**config.mk**
```make
export PLATFORM = asap7
export DESIGN_NAME = cmp_rr_arbiter_flat
export DESIGN_NICKNAME = d
export VERILOG_FILES = /design/src/rtl/cmp_rr_arbiter_pkg.sv /design/src/rtl/cmp_rr_arbiter_if.sv /design/src/rtl/n_bit_magnitude_comparator.sv /design/src/rtl/cmp_rr_arbiter.sv /design/src/flat_wrapper.sv
export SDC_FILE = /design/constraint.sdc
export NUM_CORES = 1
export LEC_CHECK = 0
export BUFFER_PORTS_ARGS = -buffer_cell BUFx2_ASAP7_75t_R
export CAP_MARGIN = 10
export CELL_PAD_IN_SITES_DETAIL_PLACEMENT = 1
export CELL_PAD_IN_SITES_GLOBAL_PLACEMENT = 1
export CORE_MARGIN = 2
export CORE_UTILIZATION = 38
export CORNER = TC
export CTS_CLUSTER_SIZE = 10
export DETAILED_ROUTE_END_ITERATION = 7
export GPL_TIMING_DRIVEN = 0
export PLACE_DENSITY_LB_ADDON = 0.15
export SYNTH_ARGS = -nofsm -noshare
export SYNTH_HDL_FRONTEND = slang
export SYNTH_HIERARCHICAL = 1
export SYNTH_MINIMUM_KEEP_SIZE = 0
export SYNTH_SLANG_ARGS = --single-unit
```
**constraint.sdc**
```tcl
# times in ps, capacitances in fF
create_clock -name clk -period 300 [get_ports clk]
set_input_delay 15 -clock clk [delete_from_list [all_inputs] [get_ports clk]]
set_output_delay 15 -clock clk [all_outputs]
set_load 2 [all_outputs]
```
**src/rtl/cmp_rr_arbiter_pkg.sv**
```systemverilog
`default_nettype none
// ============================================================================
// Module      : cmp_rr_arbiter_pkg
// Description : Shared state encodings and default sizing for the shared
//               comparator round-robin arbiter.
// Revision    : 1.0 - initial release
// ============================================================================
package cmp_rr_arbiter_pkg;

    localparam int c_DEF_N   = 10;
    localparam int c_DEF_REQ = 4;

    typedef enum logic [1:0] {
        ST_IDLE = 2'd0,
        ST_CMP  = 2'd1,
        ST_RESP = 2'd2
    } state_t;

endpackage
`default_nettype wire

```
**src/rtl/cmp_rr_arbiter_if.sv**
```systemverilog
`default_nettype none
// ============================================================================
// Module      : cmp_rr_arbiter_if
// Description : Requester-side bundle of the shared comparator arbiter.
// Revision    : 1.0 - initial release
// ============================================================================
interface cmp_rr_arbiter_if
    import cmp_rr_arbiter_pkg::*;
#(
    parameter int N   = c_DEF_N,
    parameter int REQ = c_DEF_REQ
) ();

    logic [REQ-1:0]   req;
    logic [REQ*N-1:0] a_in;
    logic [REQ*N-1:0] b_in;
    logic [REQ-1:0]   gnt;
    logic [REQ-1:0]   done;
    logic             L_T;
    logic             G_T;
    logic             E;
    logic             busy;

    modport master (
        output req, a_in, b_in,
        input  gnt, done, L_T, G_T, E, busy
    );

    modport slave (
        input  req, a_in, b_in,
        output gnt, done, L_T, G_T, E, busy
    );

endinterface
`default_nettype wire

```
**src/rtl/n_bit_magnitude_comparator.sv**
```systemverilog
`default_nettype none
// ============================================================================
// Module      : n_bit_magnitude_comparator
// Description : Unsigned N-bit magnitude comparator, purely combinational.
// Revision    : 1.0 - initial release
// ============================================================================
module n_bit_magnitude_comparator #(
    parameter int N = 10
) (
    input  wire logic [N-1:0] i_a,
    input  wire logic [N-1:0] i_b,
    output logic              o_lt,
    output logic              o_gt,
    output logic              o_eq
);

    assign o_lt = (i_a <  i_b);
    assign o_gt = (i_a >  i_b);
    assign o_eq = (i_a == i_b);

endmodule
`default_nettype wire

```
**src/rtl/cmp_rr_arbiter.sv**
```systemverilog
`default_nettype none
// ============================================================================
// Module      : cmp_rr_arbiter
// Description : Round-robin sharing of one magnitude comparator among REQ
//               requesters; IDLE -> CMP -> RESP, one compare per 3 cycles.
// Revision    : 1.0 - initial release
// ============================================================================
module cmp_rr_arbiter
    import cmp_rr_arbiter_pkg::*;
#(
    parameter int N   = c_DEF_N,
    parameter int REQ = c_DEF_REQ
) (
    input  wire logic     clk,
    input  wire logic     rst,
    cmp_rr_arbiter_if.slave bus
);

    localparam int             c_REQ_W = (REQ > 1) ? $clog2(REQ) : 1;
    localparam logic [REQ-1:0] c_ONE   = {{(REQ-1){1'b0}}, 1'b1};

    state_t               r_state, w_state_nxt;
    logic [c_REQ_W-1:0]   r_last, w_last_nxt;
    logic [N-1:0]         r_a, w_a_nxt;
    logic [N-1:0]         r_b, w_b_nxt;
    logic [REQ-1:0]       r_gnt, w_gnt_nxt;
    logic [REQ-1:0]       r_done, w_done_nxt;
    logic                 r_lt, w_lt_nxt;
    logic                 r_gt, w_gt_nxt;
    logic                 r_eq, w_eq_nxt;
    logic                 w_lt, w_gt, w_eq;
    logic [c_REQ_W-1:0]   w_win;
    logic [N-1:0]         w_a_arr [REQ];
    logic [N-1:0]         w_b_arr [REQ];

    for (genvar g = 0; g < REQ; g++) begin : g_unpack
        assign w_a_arr[g] = bus.a_in[g*N +: N];
        assign w_b_arr[g] = bus.b_in[g*N +: N];
    end

    // First set request strictly after the last winner, wrapping modulo REQ.
    function automatic logic [c_REQ_W-1:0] f_pick(
        input logic [REQ-1:0]     req_v,
        input logic [c_REQ_W-1:0] last_v
    );
        logic [c_REQ_W-1:0] sel;
        logic [c_REQ_W-1:0] cand;
        logic               found;
        sel   = last_v;
        found = 1'b0;
        for (int i = 1; i <= REQ; i++) begin
            cand = c_REQ_W'((int'(last_v) + i) % REQ);
            if (!found && req_v[cand]) begin
                sel   = cand;
                found = 1'b1;
            end
        end
        return sel;
    endfunction

    n_bit_magnitude_comparator #(.N(N)) u_cmp (
        .i_a  (r_a),
        .i_b  (r_b),
        .o_lt (w_lt),
        .o_gt (w_gt),
        .o_eq (w_eq)
    );

    always_comb begin
        w_state_nxt = r_state;
        w_last_nxt  = r_last;
        w_a_nxt     = r_a;
        w_b_nxt     = r_b;
        w_gnt_nxt   = '0;
        w_done_nxt  = '0;
        w_lt_nxt    = r_lt;
        w_gt_nxt    = r_gt;
        w_eq_nxt    = r_eq;
        w_win       = f_pick(bus.req, r_last);
        case (r_state)
            ST_IDLE: begin
                if (|bus.req) begin
                    w_a_nxt     = w_a_arr[w_win];
                    w_b_nxt     = w_b_arr[w_win];
                    w_gnt_nxt   = c_ONE << w_win;
                    w_last_nxt  = w_win;
                    w_state_nxt = ST_CMP;
                end
            end
            ST_CMP: begin
                w_lt_nxt    = w_lt;
                w_gt_nxt    = w_gt;
                w_eq_nxt    = w_eq;
                w_done_nxt  = r_gnt;
                w_state_nxt = ST_RESP;
            end
            ST_RESP: w_state_nxt = ST_IDLE;
            default: w_state_nxt = ST_IDLE;
        endcase
    end

    always_ff @(posedge clk) begin
        if (rst) begin
            r_state <= ST_IDLE;
            r_last  <= c_REQ_W'(REQ - 1);
            r_a     <= '0;
            r_b     <= '0;
            r_gnt   <= '0;
            r_done  <= '0;
            r_lt    <= 1'b0;
            r_gt    <= 1'b0;
            r_eq    <= 1'b0;
        end else begin
            r_state <= w_state_nxt;
            r_last  <= w_last_nxt;
            r_a     <= w_a_nxt;
            r_b     <= w_b_nxt;
            r_gnt   <= w_gnt_nxt;
            r_done  <= w_done_nxt;
            r_lt    <= w_lt_nxt;
            r_gt    <= w_gt_nxt;
            r_eq    <= w_eq_nxt;
        end
    end

    assign bus.gnt  = r_gnt;
    assign bus.done = r_done;
    assign bus.L_T  = r_lt;
    assign bus.G_T  = r_gt;
    assign bus.E    = r_eq;
    assign bus.busy = (r_state == ST_CMP) || (r_state == ST_RESP);

endmodule
`default_nettype wire
```
**src/flat_wrapper.sv**
```systemverilog
// flat-port wrapper written by rule: the top's interface ports become plain ports
module cmp_rr_arbiter_flat import cmp_rr_arbiter_pkg::*;
#(
    parameter int N   = c_DEF_N,
    parameter int REQ = c_DEF_REQ
)
  (clk, rst, bus_req, bus_a_in, bus_b_in, bus_gnt, bus_done, bus_L_T, bus_G_T, bus_E, bus_busy);
  cmp_rr_arbiter_if #(.N(N), .REQ(REQ)) bus_i ();
  input  wire logic clk;
  input  wire logic rst;
  input wire logic [$bits(bus_i.req)-1:0] bus_req;
  input wire logic [$bits(bus_i.a_in)-1:0] bus_a_in;
  input wire logic [$bits(bus_i.b_in)-1:0] bus_b_in;
  output wire logic [$bits(bus_i.gnt)-1:0] bus_gnt;
  output wire logic [$bits(bus_i.done)-1:0] bus_done;
  output wire logic [$bits(bus_i.L_T)-1:0] bus_L_T;
  output wire logic [$bits(bus_i.G_T)-1:0] bus_G_T;
  output wire logic [$bits(bus_i.E)-1:0] bus_E;
  output wire logic [$bits(bus_i.busy)-1:0] bus_busy;
  assign bus_i.req = bus_req;
  assign bus_i.a_in = bus_a_in;
  assign bus_i.b_in = bus_b_in;
  assign bus_gnt = bus_i.gnt;
  assign bus_done = bus_i.done;
  assign bus_L_T = bus_i.L_T;
  assign bus_G_T = bus_i.G_T;
  assign bus_E = bus_i.E;
  assign bus_busy = bus_i.busy;
  cmp_rr_arbiter #(.N(N), .REQ(REQ)) u_core (.clk(clk), .rst(rst), .bus(bus_i));
endmodule
```
### Word level (Yosys, flattened, before mapping)

Index checks and enable logic that the tools add are counted.

| word-level totals | value |
|---|---|
| bits in registers | 35 |
| input port bits | 86 |
| output and inout bits | 12 |
| logic and storage cells | 64 |

| operators by class | value |
|---|---|
| add/subtract/negate cells | 4 |
| $lt $le $gt $ge | 7 |
| eq/ne operators | 4 |
| shift operators | 1 |
| muxes and demuxes | 23 |
| bitwise logic cells | 4 |
| reductions and logical operators | 12 |

Operator list:

| operator | number |
|---|---|
| $bmux W10 S2 | 2 |
| $mux W10 | 4 |
| $lt A2 B3 Y1 const B | 4 |
| $eq A10 B10 Y1 | 1 |
| $gt A10 B10 Y1 | 1 |
| $lt A10 B10 Y1 | 1 |
| $mux W2 | 5 |
| $bmux W1 S2 | 4 |
| $mux W1 | 7 |
| $add A2 B1 Y2 const B | 2 |
| $add A2 B2 Y2 const B | 2 |
| $pmux W2 S2 | 1 |
| $reduce_or A4 Y1 | 1 |
| $shl A1 B2 Y4 const A | 1 |
| $ge A3 B3 Y1 const B | 1 |
| $logic_and A1 B1 Y1 | 3 |
| $logic_not A1 Y1 | 3 |
| $not A1 Y1 | 3 |
| $not A2 Y3 | 1 |
| $reduce_or A3 Y1 | 1 |
| $eq A2 B1 Y1 const B | 1 |
| $eq A2 B2 Y1 const B | 1 |
| $logic_not A2 Y1 | 1 |
| $ne A2 B1 Y1 const B | 1 |
| 3 further kinds | 3 |

### Logic depth before layout (Yosys ltp)

Gate-level depths: netlist (run 1).

| depth | value |
|---|---|
| word-level depth | 17 |
| gate-level depth with buffers | 9 |
| mapped depth without buffers | 7 |

### Hierarchy

The synthesis (run 1) kept the hierarchy.

By module, submodules not included:

| module | times used | cells each | area an instance (sq um) | sequential area each (sq um) |
|---|---|---|---|---|
| cmp_rr_arbiter | 1 | 246 | 29.350 | 10.206 |
| n_bit_magnitude_comparator | 1 | 38 | 3.907 | 0.000 |

### Worst setup path after synthesis (run 1)

Ideal clock, no wire load.

| timing path | value |
|---|---|
| path type | register to register |
| start point | register u_core.r_last[1] |
| end point | register u_core.r_a[3] |
| library setup time | 20.3 ps |
| data arrival time | 265.0 ps |
| data required time | 279.7 ps |
| setup slack | 14.8 ps |
| stages on the path, launching flop included | 8 |
| path buffers | 2 |
| period minus slack after synthesis | 285.2 ps |
| cells stage by stage | DFFHQNx1 -> BUFx6f -> AND3x1 -> OR3x1 -> NAND2x1 -> AND2x2 -> BUFx2 -> AO221x2 |

| on the way | value |
|---|---|
| cells in the longest elaborated chain, start to end | 17 |
| elaborated cells on any way between the ends | 29 |
| classes of those cells | add/sub: 4; mux: 18; bitwise: 1; reduce/logical: 6 |

RTL lines:

| item | RTL line | source |
|---|---|---|
| from (decl) | cmp_rr_arbiter.sv:23 | `logic [c_REQ_W-1:0] r_last, w_last_nxt;` |
| from (signal assigned) | cmp_rr_arbiter.sv:105 | `r_last <= c_REQ_W'(REQ - 1);` |
| from (signal assigned) | cmp_rr_arbiter.sv:115 | `r_last <= w_last_nxt;` |
| $add A2 B1 Y2 | cmp_rr_arbiter.sv:52 | `cand = c_REQ_W'((int'(last_v) + i) % REQ);` |
| $bmux W1 S2 | cmp_rr_arbiter.sv:53 | `if (!found && req_v[cand]) begin` |
| $mux W1 (not written as such) | cmp_rr_arbiter.sv:53 |  |
| $mux W1 | cmp_rr_arbiter.sv:53 |  |
| $logic_not A1 Y1 | cmp_rr_arbiter.sv:53 |  |
| $logic_and A1 B1 Y1 | cmp_rr_arbiter.sv:53 |  |
| $mux W1 | cmp_rr_arbiter.sv:53 |  |
| $logic_not A1 Y1 | cmp_rr_arbiter.sv:53 |  |
| $logic_and A1 B1 Y1 | cmp_rr_arbiter.sv:53 |  |
| $mux W1 | cmp_rr_arbiter.sv:53 |  |
| $logic_not A1 Y1 | cmp_rr_arbiter.sv:53 |  |
| $logic_and A1 B1 Y1 | cmp_rr_arbiter.sv:53 |  |
| $mux W2 (*) | cmp_rr_arbiter.sv:53 |  |
| $not A2 Y3 (not written as such) (*) | cmp_rr_arbiter.sv:83 | `w_a_nxt = w_a_arr[w_win];` |
| $bmux W10 S2 (*) | cmp_rr_arbiter.sv:83 |  |
| $mux W10 (not written as such) (*) (2 in series) | cmp_rr_arbiter.sv:83 |  |
| to (signal assigned) | cmp_rr_arbiter.sv:116 | `r_a <= w_a_nxt;` |
| to (decl) | cmp_rr_arbiter.sv:24 | `logic [N-1:0] r_a, w_a_nxt;` |

Mark *: on every way between the ends. The rest lies on a longest branch, timed or not. The select of a mux whose other input is x is not followed.
A chain may end at the register's enable or synchronous reset.

### Worst setup path in the final report (run 1)

| timing path | value |
|---|---|
| start point | register u_core.r_last[1] |
| end point | register u_core.r_b[0] |

| on the way | value |
|---|---|
| cells in the longest elaborated chain, start to end | 17 |
| elaborated cells on any way between the ends | 29 |
| classes of those cells | add/sub: 4; mux: 18; bitwise: 1; reduce/logical: 6 |

RTL lines:

| item | RTL line | source |
|---|---|---|
| $add A2 B1 Y2 | cmp_rr_arbiter.sv:52 |  |
| $bmux W1 S2 | cmp_rr_arbiter.sv:53 |  |
| $mux W1 (not written as such) | cmp_rr_arbiter.sv:53 |  |
| $mux W1 | cmp_rr_arbiter.sv:53 |  |
| $logic_not A1 Y1 | cmp_rr_arbiter.sv:53 |  |
| $logic_and A1 B1 Y1 | cmp_rr_arbiter.sv:53 |  |
| $mux W1 | cmp_rr_arbiter.sv:53 |  |
| $logic_not A1 Y1 | cmp_rr_arbiter.sv:53 |  |
| $logic_and A1 B1 Y1 | cmp_rr_arbiter.sv:53 |  |
| $mux W1 | cmp_rr_arbiter.sv:53 |  |
| $logic_not A1 Y1 | cmp_rr_arbiter.sv:53 |  |
| $logic_and A1 B1 Y1 | cmp_rr_arbiter.sv:53 |  |
| $mux W2 (*) | cmp_rr_arbiter.sv:53 |  |
| $not A2 Y3 (not written as such) (*) | cmp_rr_arbiter.sv:84 | `w_b_nxt = w_b_arr[w_win];` |
| $bmux W10 S2 (*) | cmp_rr_arbiter.sv:84 |  |
| $mux W10 (not written as such) (*) (2 in series) | cmp_rr_arbiter.sv:84 |  |
| to (signal assigned) | cmp_rr_arbiter.sv:117 | `r_b <= w_b_nxt;` |
| to (decl) | cmp_rr_arbiter.sv:25 | `logic [N-1:0] r_b, w_b_nxt;` |

Marks and branches as above.

==> results of run 1 <==
[power by group through the flow]
stage | combinational [mW] | sequential [mW] | clock (mW)
finish | 0.243 | 0.176 | 0.0796
global route | 0.257 | 0.177 | 0.0849
CTS | 0.240 | 0.176 | 0.0810
detailed placement | 0.228 | 0.183 | 0
global placement | 0.226 | 0.182 | 0
floorplan | 0.184 | 0.182 | 0
[worst max-delay path, cell delays in order (launching register included)]
cell	delay (ps)
DFFHQNx1	60
BUFx6f	25
AND2x4	20
AO21x1	25
AOI221x1	32
BUFx3	37
AND4x1	33
AO21x1	16
AO221x1	24
[per-stage QoR]
step           util [%]  instance area (µm²)  cells  hold WS, ps
6_report           54.3                 46.3    498         1.88
5_1_grt            54.3                 46.3    498        0.468
4_1_cts            53.6                 45.7    492        0.163
3_5_place_dp       49.6                 42.3    449         48.4
3_3_place_gp       49.6                 42.3    449         48.1
2_1_floorplan         -                 33.3    284         31.0
[metal layers]
metal	vias to the layer above	routed length [µm]	global-route usage, %
M6	0	0	0
M2	1546	344	12.5
M1	1270	-	-
M3	175	444	12.8
M7	-	0	0
M4	73	88	2.66
M5	0	128	5.45
[logic make-up after synthesis]
family | count (synthesis) | share of synthesized area [%]
AOI/OAI and AO/OA | 84 | 29.5
xor gates and xnor gates | 6 | 2.98
adders and majority gates | 2 | 0.833
buffers and inverters | 66 | 11.2
DFF | 35 | 30.7
and+or+nand+nor | 91 | 24.9
[flip-flops by register name, indices dropped and copies added (netlist names)]
signal and cells:
u_core/r_last 2, u_core/r_a 10, u_core/r_b 10, u_core/bus.G_T 1, u_core/bus.done 4, u_core/bus.E 1, u_core/bus.gnt 4, u_core/r_state 2
u_core/bus.L_T 1
[cell usage after synthesis (all sizes together), types with 2 or more instances]
master  instances  area [µm²]
AO221          15        2.20
MAJ             2       0.277
AND3           15        1.31
XNOR2           5       0.831
BUF            17        1.57
NOR2            7       0.612
INV            49        2.14
AND2           45        3.99
DFFHQN         35        10.2
AOI22           2       0.292
AND4           11        1.12
NAND2           8       0.700
AO21           36        3.15
AO222           8        1.40
OR3             2       0.175
AO22            3       0.394
OA21           10        1.02
OA211           6       0.700
[area by class of cell]
cell class | instances | area, µm² | area share (%)
multi-input combinational | 183 | 19.5 | 42.1
sequential | 35 | 10.2 | 22.1
timing repair buffer | 138 | 10.2 | 22.0
inverter | 49 | 2.14 | 4.63
tap | 68 | 1.98 | 4.29
buffer | 17 | 1.62 | 3.50
clock buffer | 5 | 0.365 | 0.788
clock inverter | 3 | 0.292 | 0.630
[what timing repair did]
| action | in CTS | in global routing |
|---|---|---|
| resized for setup | 2 | 4 |
| pin swaps | 1 | 2 |
| setup endpoints to repair | 11 | 12 |
| endpoints found under the hold margin | 19 | 3 |
| setup buffers | 2 | 3 |
| hold buffers | 33 | 3 |
[worst paths after layout]
path,startpoint,to,slack [ps],depth (start not counted)
min,rst,u_core/r_state[1],2,4
max,u_core/r_last[1],u_core/r_b[0],12,8
min reg2reg,u_core/bus.gnt[0],u_core/bus.done[0],48,1
max reg2reg,u_core/r_last[1],u_core/r_b[0],12,8
==> impl_metrics.py, run 1 <==
metrics = {
    "placement": {
        "post-dp-hpwl_um": 815,
        "port_buffers": 97,
        "pre_cts_ws_ps": -18.6,
        "gp_congestion": 0.557,
    },
    "setup_path": {
        "worstSetupEndpointType": "register",
        "cp_max_fo": 10,
        "worstPathArrival_ps": 332,
        "path_class": "register to register",
        "critPathLaunchType": "register",
        "cp_data_required_time_ps": 344,
    },
    "die": {
        "initial_core_util_pct": 39.0,
        "row_count": 34,
        "fp.dieW_um": 13.4,
        "num_io_pins": 98,
        "core-area_um2": 85.3,
        "fp.dieArea_um2": 178,
        "chipHeight_um": 13.4,
    },
    "clock_network": {
        "clkSinkCount": 35,
        "path_clk_slew_ps": 41,
        "clock_latency_ps": 56,
        "cts-root-buf": "BUFx2",
        "numCtsBuffers": 5,
        "htree_levels": 2,
        "cts.path.max_buffers": 2,
        "cts_tree": "built",
    },
    "power_and_ir_drop": {
        "power_mw": 0.499,
        "p_int_mw": 0.326,
        "p_comb_share_pct": 48.8,
        "leakage_nw": 40.2,
        "power_density_nw_per_um2": 10800,
        "switching_share_pct": 34.6,
        "vdd_drop_max_v": 0.00297,
        "seq_power_share_pct": 35.3,
        "power.share.clock_pct": 16.0,
        "power_switching_mw": 0.173,
    },
    "timing": {
        "fin_worst_skew_ps": 5.30,
        "final_max_slew_viol_count": 0,
        "setup_violations": 0,
        "max_freq_mhz": 3470,
        "setup_slack_ps": 12.0,
        "tns_ps": 0,
        "finalCritPeriodShare_pct": 96.0,
        "rsz0062_at_grt": "true",
        "worst_pin_slew_ps": 62.9,
        "slew-limit-headroom_pct": 80.3,
        "hold_viol_final": 0,
        "post-route-min-period_ps": 288,
    },
    "drt": {
        "wire_per_inst_um": 2.02,
        "wl_um": 1010,
        "first_pass_iters": 4,
        "viasPerCell": 6.15,
        "ant_nets": 0,
        "vias": 3064,
        "drc": 0,
        "drt_iter0_drc": 58,
    },
    "synthesis": {
        "synth_cells": 284,
        "syn_area_um2": 33.3,
        "yosysSeqAreaShare_pct": 30.7,
        "syn-num-nets": 370,
        "async_flop_share_pct": 0,
        "synth_cell_types": 32,
        "syn-mean-instance-area_um2": 0.117,
        "ys_ff_latch": 35,
        "synth_flop_cell": "DFFHQNx1",
        "yosysWarnings": 34,
    },
    "layout": {
        "final_common_cell": "BUFx2",
        "final_cell_mix": "145 x BUFx2, 49 x INVx1, 43 x AND2x2",
        "areaGrowthSynthToFinish_pct": 39.1,
        "n_fill_cell": 691,
        "drive_gt1_share_pct": 56.7,
        "fin_nets": 515,
        "antenna_cells": 0,
    },
    "outcome": {
        "status": "finished, final reports clean",
    },
    "grt": {
        "grt_max_degree": 14,
        "grt_use_total_pct": 6.76,
        "globalRouteOverflowTotal": 0,
        "grt_pass1_wl_um": 1530,
        "grt_pass1_vias": 3108,
    },
    "min_path": {
        "hold_class": "input pin to register",
    },
    "run": {
        "cap_violations": 0,
    },
}
(Power assumes the default switching activity.)
==> run 2: changes to the inputs <==
--- a/config.mk
+++ b/config.mk
@@ -16,6 +16,7 @@
 export DETAILED_ROUTE_END_ITERATION = 7
 export GPL_TIMING_DRIVEN = 0
 export PLACE_DENSITY_LB_ADDON = 0.15
+export REMOVE_ABC_BUFFERS = 1
 export SYNTH_ARGS = -nofsm -noshare
 export SYNTH_HDL_FRONTEND = slang
 export SYNTH_HIERARCHICAL = 1
==> constraint.sdc (replaced) <==
# times in ps, capacitances in fF
create_clock -name clk -period 300 [get_ports clk]
set_input_delay 30 -clock clk [delete_from_list [all_inputs] [get_ports clk]]
set_output_delay 30 -clock clk [all_outputs]
set_load 2 [all_outputs]
==> run 2 against run 1 <==
  * First-iteration DRC count is 5.2% lower
  * Critical path type unchanged
  * Sequential cell count unchanged
  * Sequential share of layout area grew 1.2 points
  * Combinational power about the same
  * Via count fell by 3.9%
  * Global-route usage barely moved
  * Core utilization is 2.7 points lower
  * Clock skew shrank 0.87 ps
==> impl_metrics.py, run 2 (synthesis results as in run 1) <==
metrics = {
    "clock_network": {
        "cts-root-buf": "BUFx2",
        "path_clk_slew_ps": 33,
        "cts_tree": "built",
        "clkSinkCount": 35,
        "cts.path.max_buffers": 2,
        "clock_latency_ps": 53,
        "htree_levels": 2,
        "numCtsBuffers": 5,
    },
    "timing": {
        "final_max_slew_viol_count": 0,
        "finalCritPeriodShare_pct": 99.1,
        "worst_hold_slack_ps": 3.06,
        "max_freq_mhz": 3360,
        "fin_worst_skew_ps": 4.44,
        "setup_violations": 0,
        "post-route-min-period_ps": 297,
        "hold_viol_final": 0,
        "rsz0062_at_grt": "true",
        "worst_pin_slew_ps": 137,
        "setup_slack_ps": 2.66,
        "tns_ps": 0,
        "slew-limit-headroom_pct": 57.3,
    },
    "drt": {
        "first_pass_iters": 4,
        "wire_per_inst_um": 2.24,
        "drc": 0,
        "vias": 2944,
        "viasPerCell": 6.46,
        "drt_iter0_drc": 55,
        "wl_um": 1020,
        "ant_nets": 0,
    },
    "die": {
        "chipHeight_um": 13.4,
        "num_io_pins": 98,
        "core-area_um2": 85.3,
        "fp.dieArea_um2": 178,
        "initial_core_util_pct": 39.0,
        "fp.dieW_um": 13.4,
        "row_count": 34,
    },
    "setup_path": {
        "worstPathArrival_ps": 338,
        "cp_data_required_time_ps": 341,
        "crit_path_top_delay_cell": "DFFHQNx2",
        "cp_max_fo": 8,
        "cp_slowest_stage_delay_ps": 82,
        "path_class": "register to register",
        "path_cells": "AND2x2 -> AO21x2 -> AOI221x1 -> BUFx6f -> BUFx12f -> AND2x4 -> AO21x1 -> AO221x2",
        "critPathLaunchType": "register",
        "worstSetupEndpointType": "register",
    },
    "power_and_ir_drop": {
        "power_density_nw_per_um2": 11400,
        "vdd_drop_max_v": 0.00261,
        "leakage_nw": 38.1,
        "power_mw": 0.502,
    },
    "layout": {
        "areaGrowthSynthToFinish_pct": 32.3,
        "n_fill_cell": 654,
        "final_cell_mix": "107 x BUFx2, 48 x INVx1, 38 x AND2x2",
        "antenna_cells": 0,
        "final_common_cell": "BUFx2",
        "stdcell_count": 456,
        "top_regs": "u_core/r_a x10, u_core/r_b x10",
        "fin_nets": 474,
        "drive_gt1_share_pct": 53.9,
    },
    "placement": {
        "gp_congestion": 0.536,
        "post-dp-hpwl_um": 749,
        "pre_cts_ws_ps": -78.5,
        "dp_cells": 434,
        "port_buffers": 97,
    },
    "min_path": {
        "hold_class": "input pin to register",
    },
    "outcome": {
        "status": "finished, final reports clean",
    },
    "grt": {
        "grt_pass1_wl_um": 1520,
        "grt_use_total_pct": 6.73,
        "grt_max_degree": 18,
        "grt_pass1_vias": 2982,
        "globalRouteOverflowTotal": 0,
    },
    "run": {
        "cap_violations": 0,
    },
}
## run 2: changes by cell type in the layout (fill, tap and decap cells not counted), sizes merged
| cell | before | now |
|---|---|---|
| BUF | 160 | 119 |
| INV | 52 | 49 |
| AO221 | 15 | 17 |
## run 2: through the flow
stage / utilization [%] / area [µm²]
global route: 51.6 / 44.0
finish: 51.6 / 44.0
CTS: 49.9 / 42.5
detailed placement: 48.1 / 41.0
floorplan: - / 31.7
global placement: 47.8 / 40.7
## run 2: final cells by class
| cell class | instances | area (µm²) | area share [%] |
|---|---|---|---|
| Multi-Input combinational cell | 185 | 20.1 | 45.8 |
| Inverter | 49 | 2.16 | 4.90 |
| Clock buffer | 7 | 0.685 | 1.56 |
| Tap cell | 68 | 1.98 | 4.51 |
| Timing Repair Buffer | 112 | 8.81 | 20.0 |
| Sequential cell | 35 | 10.2 | 23.3 |
## run 2: path summary, 6_finish.rpt
kind	from	to	depth (start not counted)	slack [ps]
worst max-delay path	u_core/r_last[1]	u_core/r_a[3]	8	3
worst min-delay path	bus_b_in[35]	u_core/r_b[5]	2	3
worst max register to register	u_core/r_last[1]	u_core/r_a[3]	8	3
worst min register to register	u_core/bus.gnt[2]	u_core/bus.done[2]	1	51
## run 2: power breakdown
group          total (mW)  switching [mW]  internal, mW
combinational       0.241           0.111         0.130
sequential          0.178         0.00832         0.169
clock              0.0839          0.0469        0.0370
total               0.502           0.166         0.336
## run 2: repair_timing
item | CTS | global route
hold endpoints to repair | 1 | 3
hold buffers | 1 | 3
setup endpoints to repair | 22 | 15
resized for setup | 10 | 10
pin swaps | 1 | 7
setup buffers | 2 | 5
gates cloned | 2 | 2
## run 2: routing by layer
layer	track usage, %	routed length, µm	vias up
M4	3.90	120	73
M3	12.5	442	194
M6	0	0	0
M5	4.65	105	0
M1	-	-	1197
M7	0	0	-
M2	12.3	354	1480
## run 2: critical path, delay by kind of cell, from the launching register on
family          cells  cell delay, ps
buf+inv             2              47
simple gates        2              47
flops               1              82
compound gates      4             105
